===== config.mk =====
export PLATFORM = ihp-sg13g2
export DESIGN_NAME = grid_sweep_reader
export DESIGN_NICKNAME = d
export VERILOG_FILES = /design/src/rtl/grid_sweep_reader.sv
export SDC_FILE = /design/constraint.sdc
export NUM_CORES = 1
export LEC_CHECK = 0
export BUFFER_PORTS_ARGS = -buffer_cell sg13g2_buf_1
export CORE_ASPECT_RATIO = 0.9
export CORE_UTILIZATION = 57
export DETAILED_ROUTE_END_ITERATION = 10
export GPL_ROUTABILITY_DRIVEN = 0
export HOLD_SLACK_MARGIN = 0.02
export PLACE_DENSITY_LB_ADDON = 0.08
export SLEW_MARGIN = 0
export SYNTH_ARGS = -nofsm -noshare
export SYNTH_HDL_FRONTEND = slang
export SYNTH_SLANG_ARGS = --single-unit

===== constraint.sdc =====
create_clock -name clk -period 1.46 [get_ports clk]
set_input_delay 0.219 -clock clk [delete_from_list [all_inputs] [get_ports clk]]
set_output_delay 0.219 -clock clk [all_outputs]
set_load 0.1 [all_outputs]

===== src/rtl/grid_sweep_reader.sv =====
// Raster-order reader for a 1-cycle-latency grid RAM. Each word is presented
// on a valid/ready stream with its row/col, buffered two deep against stalls.
module grid_sweep_reader #(
    parameter int DATA_WIDTH    = 16,
    parameter int ADDRESS_WIDTH = 12,
    parameter int DEPTH         = 2500,
    parameter int GRID_W        = 50,
    parameter int COORD_WIDTH   = 6
) (
    input  logic                     clk,
    input  logic                     rst_n,
    input  logic                     start,
    output logic                     busy,
    output logic                     done,
    output logic [ADDRESS_WIDTH-1:0] ram_addr,
    output logic                     ram_write_en,
    input  logic [DATA_WIDTH-1:0]    ram_data,
    output logic [DATA_WIDTH-1:0]    m_data,
    output logic                     m_valid,
    input  logic                     m_ready,
    output logic                     m_last,
    output logic [COORD_WIDTH-1:0]   m_row,
    output logic [COORD_WIDTH-1:0]   m_col
);
    localparam int                     ISS_WIDTH = $clog2(DEPTH + 1);
    localparam logic [ISS_WIDTH-1:0]   ISS_END   = ISS_WIDTH'(DEPTH);
    localparam logic [COORD_WIDTH-1:0] LAST_ROW  = COORD_WIDTH'(DEPTH / GRID_W - 1);
    localparam logic [COORD_WIDTH-1:0] LAST_COL  = COORD_WIDTH'(GRID_W - 1);

    typedef enum logic [1:0] {ST_IDLE, ST_RUN, ST_DONE} state_t;

    state_t                   state;
    state_t                   state_next;
    logic [ISS_WIDTH-1:0]     iss;
    logic [ADDRESS_WIDTH-1:0] addr_q;
    logic                     inflight;
    logic [1:0]               occ;
    logic [DATA_WIDTH-1:0]    buf_head;
    logic [DATA_WIDTH-1:0]    buf_tail;
    logic [COORD_WIDTH-1:0]   row;
    logic [COORD_WIDTH-1:0]   col;
    logic                     issue;
    logic                     pop;
    logic [2:0]               pending;

    always_comb begin
        // NOTE: every signal driven here gets a default first, so no path can infer a latch.
        state_next = state;
        issue      = 1'b0;
        pop        = m_valid & m_ready;
        // Words that will occupy the buffer after this edge; pop never exceeds occ.
        pending    = {1'b0, occ} + {2'b00, inflight} - {2'b00, pop};
        case (state)
            ST_IDLE: begin
                if (start) state_next = ST_RUN;
            end
            ST_RUN: begin
                issue = (iss < ISS_END) && (pending < 3'd2);
                if (pop && m_last) state_next = ST_DONE;
            end
            ST_DONE: state_next = ST_IDLE;
            default: state_next = ST_IDLE;
        endcase
    end

    assign busy         = (state != ST_IDLE);
    assign done         = (state == ST_DONE);
    assign ram_addr     = issue ? ADDRESS_WIDTH'(iss) : addr_q;
    assign ram_write_en = 1'b0;
    assign m_valid      = (occ != 2'd0);
    assign m_data       = buf_head;
    assign m_row        = row;
    assign m_col        = col;
    assign m_last       = (row == LAST_ROW) && (col == LAST_COL) && m_valid;

    always_ff @(posedge clk) begin
        // NOTE: registers use non-blocking assignments so each one samples pre-edge values.
        if (!rst_n) begin
            state    <= ST_IDLE;
            iss      <= '0;
            addr_q   <= '0;
            inflight <= 1'b0;
            occ      <= 2'd0;
            // NOTE: the two buffer words are plain flops, reset so m_data reads 0 out of reset.
            buf_head <= '0;
            buf_tail <= '0;
            row      <= '0;
            col      <= '0;
        end else begin
            state    <= state_next;
            inflight <= issue;

            if (issue) begin
                iss    <= iss + 1'b1;
                addr_q <= ram_addr;
            end

            if (state == ST_IDLE && start) begin
                iss <= '0;
                row <= '0;
                col <= '0;
            end else if (pop) begin
                if (col == LAST_COL) begin
                    col <= '0;
                    row <= (row == LAST_ROW) ? '0 : row + 1'b1;
                end else begin
                    col <= col + 1'b1;
                end
            end

            // The word read last cycle lands behind whatever survives this pop.
            case ({inflight, pop})
                2'b10: begin
                    if (occ == 2'd0) buf_head <= ram_data;
                    else             buf_tail <= ram_data;
                    occ <= occ + 2'd1;
                end
                2'b01: begin
                    buf_head <= buf_tail;
                    occ      <= occ - 2'd1;
                end
                2'b11: begin
                    if (occ == 2'd1) begin
                        buf_head <= ram_data;
                    end else begin
                        buf_head <= buf_tail;
                        buf_tail <= ram_data;
                    end
                end
                default: ;
            endcase
        end
    end

endmodule

# Word level (Yosys, flattened, before mapping)
# Cells that the tools add are included.
# op_classes
order_cmp	2
multipliers	0
n_bitwise	2
div_mod_pow	0
n_eq_ne	13
n_addsub	7
n_mux	14
reduce_logical	17
n_shift	0
# ops
operator	count
$mux 16	4
$pmux 16 s3	1
$pmux 16 s2	1
$add 12x1->12 const B	1
$add 6x1->6 const B	2
$eq 6x6->1 const B	2
$lt 12x12->1 const B	1
$mux 12	1
$mux 6	2
$ne 2x2->1 const B	5
$pmux 2 s2	2
$reduce_bool 2->1	4
$eq 2x1->1 const B	3
$eq 2x2->1 const B	3
$reduce_and 2->1	3
$logic_and 1x1->1	5
$logic_not 2->1	2
$mux 2	2
$add 2x1->3	1
$lt 3x2->1 const B	1
$reduce_and 3->1	1
$reduce_bool 3->1	1
$sub 3x1->3	1
$add 2x1->2 const B	1
other kinds (5)	5
# word_totals
memories	0
ram_bits	0
romBits	0
latch_bits	0
out_inout_bits	45
input_bits	20
register_bits	73
wordCells	64

# Depth between registers and ports, before layout
# logic_depth
word_depth	7
depth_mapped	8
depth_no_buf	5

# Least setup slack after synthesis
# No wires, ideal clock.
# synth_timing
path_kind	register to output
from	register col[0], in the netlist m_col[0]
to	output port m_last
arrival_time_ns	2.181
n_path_buf	0
slack_ns	-0.940
path_stages_with_launch	4
required_ns	1.241
cell_sequence	dfrbpq_1 > and2_1 > nand4_1 > nor4_1
# synth_between
elab_chain_len	3
# synth_lines
element	line	source
from (decl)	41	logic [COORD_WIDTH-1:0] col;
from (signal assigned)	107	col <= col + 1'b1;
$eq 6x6->1	74	assign m_last = (row == LAST_ROW) && (col == LAST_COL) && m_valid;
$logic_and 1x1->1 (2 in series)	74	
to (decl)	21	output logic m_last,
# Every way passes these cells.

# Final worst setup path
# layout_timing
from	register iss[6]
to	output port ram_addr[7]
# layout_between
elab_chain_len	4
# layout_lines
element	line	source
from (decl)	34	logic [ISS_WIDTH-1:0] iss;
from (signal assigned)	94	iss <= iss + 1'b1;
$lt 12x12->1	58	issue = (iss < ISS_END) && (pending < 3'd2);
$logic_and 1x1->1	58	
$mux 1	53	case (state)
$mux 12	68	assign ram_addr = issue ? ADDRESS_WIDTH'(iss) : addr_q;
to (decl)	15	output logic [ADDRESS_WIDTH-1:0] ram_addr,
# Every way passes these cells.

==> implementation parameters <==
Parameter                              Value

Floorplanning
  Taps Inserted ... 0
  Starting Density ... 59.9%
  Die Span Y ... 138 microns
  Die width ... 149 microns
  Count of standard-cell rows ... 26
  Area of the die ... 20,600 sq um
  Core Box Area ... 11,200 sq um
  Top-level I/O count ... 65

Drt
  Routed wire length ... 13,200 microns
  Via-per-instance ratio ... 5.40
  DRT Pass-1 Iters ... 4
  Post-DR wirelength/cell ... 23.0 microns
  Total via count in the routed design ... 3,100
  Detailed-route DRC error count ... 0
  Post-detailed-route count of antenna-violating nets ... 0
  Initial detailed-routing violation count ... 243

Power and ir drop
  Part of the total power dissipated in sequential elements ... 59.0%
  Clk network pwr share ... 31.1%
  Sw frac ... 19.0%
  Ratio of total power to cell area ... 519 nW/um^2
  Comb power frac ... 9.9%
  Psw ... 0.000895 W
  Internal power contribution ... 0.00383 W
  Max IR drop VDD ... 0.00642 V
  Leakage power ... 203 nW

Layout
  Area taken by flip-flops and latches ... 3590 sq um
  Antenna diode count ... 0
  Fraction of layout instances using a drive strength above 1 ... 12.5%
  Synth-to-layout area growth ... 35.7%
  Finished layout cell area ... 9090 sq um
  Fill count ... 421
  Post-route core utilization ... 81.3%
  Count of nets after finishing ... 581
  Combined area of the multi-input logic cells ... 2860 sq um

Setup path
  Number of buffers and inverters on the critical path ... 3
  Slowest-stage cell, CP ... dfrbpq_1
  Type of element launching the critical path ... flop
  CP Capture Type ... output pin
  Top delay family on crit path ... buffers and inverters
  Highest net fanout along the worst path ... 8
  CP cell instances ... and4_1 -> a221oi_1 -> o21ai_1 -> buf_8 -> buf_1 -> mux2_2 -> buf_16
  Endpoint required time on the critical path ... 1.24 ns
  Critical path class ... reg2out
  Data arrival, critical path ... 1.54 ns
  Critical path's largest stage delay ... 0.26 ns

STA
  Top achievable clock speed ... 569 MHz
  Final number of hold-violating endpoints ... 0
  Max-slew headroom ... 82.8%
  Period minus WS final ... 1.76 ns
  Actual transition at the worst max-transition pin ... 0.430 ns
  Setup repair after global routing missed its margin ... yes
  Worst setup slack after layout ... -0.298 ns
  Pins Over Slew Limit ... 0
  Total Neg Setup Slack ... -3.79 ns
  Post-Route Skew ... 0.00538 ns
  Final worst path period share ... 120%
  Setup-failing EPs final ... 19
  Number of max-fanout violations in the final report ... 1

Placed design
  Estimated wirelength of the detail-placed design ... 8910 microns
  Number of port buffers ... 63
  Worst-case setup slack after placement ... -0.0703 ns
  Post-Place Cell Area ... 8130 sq um

Outcome
  Result of the run ... complete, but fails checks
  Failing checks ... fanout limit, setup timing

Synthesis
  Count of different cell masters after synthesis ... 31
  Cell count after synthesis ... 369
  Per-instance average area after synthesis ... 18.1 sq um
  Dominant synthesized flop cell ... dfrbpq_1
  Post-synthesis sequential element count ... 73
  Post-synthesis instance area ... 6700 sq um
  Post-synthesis sequential area ratio ... 53.4%
  Number of warnings printed during yosys synthesis ... 1

Global route
  Remaining global-route overflow ... 0
  Total global-route track usage ... 8.73%
  Wire length of the first global-routing pass ... 20,400 microns
  Pin count of the biggest net entering global routing ... 17
  Number of antenna violations at the first check in global routing ... 0
  Vias in the first global route ... 3,139

CTS
  Clock tree from TritonCTS ... built
  Root Driver ... buf_4
  Maximum number of buffers from clock root to sink ... 2
  Insertion delay to the later sink of the worst-skew pair ... 0.33 ns
  Clock transition at the registers of the reported paths ... 0.03 ns
  Total number of clock tree sinks ... 73
  Cts-stage hold buffer count ... 0
  Clock buffers created by TritonCTS ... 17
  Maximum level of the CTS H-tree ... 4

Worst hold path
  Worst hold path type ... in2reg

Flow run
  Number of max-cap violations ... 0
## cells in the final DEF, fill, tap and decap left out, drive strengths merged
cell	n
nand3	6
nor4	4
nor2b	21
or4	1
a221oi	1
tielo	1
buf	150
nand2b	3
xor2	2
or3	10
nand4	6
a21o	4
tiehi	73
nor2	41
xnor2	7
nor3	22
dfrbpq	73
o21ai	18
and4	2
nand2	8
a21oi	21
inv	19
or2	2
nand3b	2
mux2	44
and3	3
and2	30
## cells by family after synthesis
family	share of synthesized area [%]
AND/OR/NAND/NOR	22.0
multiplexers	11.9
AO/OA/AOI/OAI	6.26
XOR/XNOR	1.95
buffers and inverters	4.28
flip-flops	53.4
other	0.217
## through the flow
stage	power [W]	std cells	hold slack, ns
floorplan	0.00313	441	0.281
global placement	0.00323	523	0.293
detailed placement	0.00324	524	0.301
CTS	0.00471	567	0.0864
global route	0.00488	574	0.0798
finish	0.00472	574	0.100
## timing repair
item,in CTS,in global routing
endpoints found under the setup margin,19,20
setup buffers,11,7
pin swaps,6,3
cloned,0,0
gates resized for setup,17,11
## registers in the layout (all words and copies together), names as in the netlist
name and flops:
occ 2, state 2, m_row 6, iss 12
m_col 6, m_data 16, addr_q 12, buf_tail 16
inflight 1
## cells in the mapped netlist, drive strengths merged (6+ instances only)
cell type | instances | area [sq um]
dfrbpq | 73 | 3580
nand4 | 6 | 65.3
nand3 | 6 | 54.4
xnor2 | 7 | 102
nor2b | 21 | 191
or3 | 10 | 127
and2 | 30 | 272
inv | 12 | 65.3
o21ai | 18 | 163
nor2 | 41 | 298
mux2 | 44 | 798
buf | 24 | 221
nand2 | 8 | 58.1
nor3 | 22 | 200
a21oi | 21 | 191
## layer usage
metal	wire length, microns	part of all wire, %	up-vias	GRT usage [%]
Metal1	-	-	1630	-
Metal2	7580	57	1384	23.3
Metal3	5080	38	86	12.6
Metal4	542	4.1	0	0.0869
Metal5	0	0	-	0
## worst min-delay path, stage by stage
cell     delay [ns]
buf_1          0.07
o21ai_1        0.08
a21oi_1        0.03
## cell type report
class / count / area share [%]
tie: 74 / 5.91
multi-input combinational: 258 / 31.5
sequential: 73 / 39.5
clock inverter: 7 / 0.419
inverter: 12 / 0.719
timing repair buffer: 125 / 16.9
clock buffer: 25 / 4.95
## power groups by stage
stage	combinational (W)	sequential, W	clock (W)
final	0.000468	0.00279	0.00147
after global routing	0.000499	0.00279	0.00159
after CTS	0.000441	0.00279	0.00149
after detailed placement	0.000423	0.00281	0
after global placement	0.000417	0.00281	0
after floorplan	0.000197	0.00294	0
## path summary, 6_finish.rpt
path,from,to,slack (ns),cells past startpoint
max,iss[6],ram_addr[7],-0.30,7
min reg2reg,m_data[6],m_data[6],0.31,2
min,start,state[0],0.10,3
max reg2reg,iss[5],iss[2],-0.20,12
Note: power is estimated with default switching activity, not from simulation.
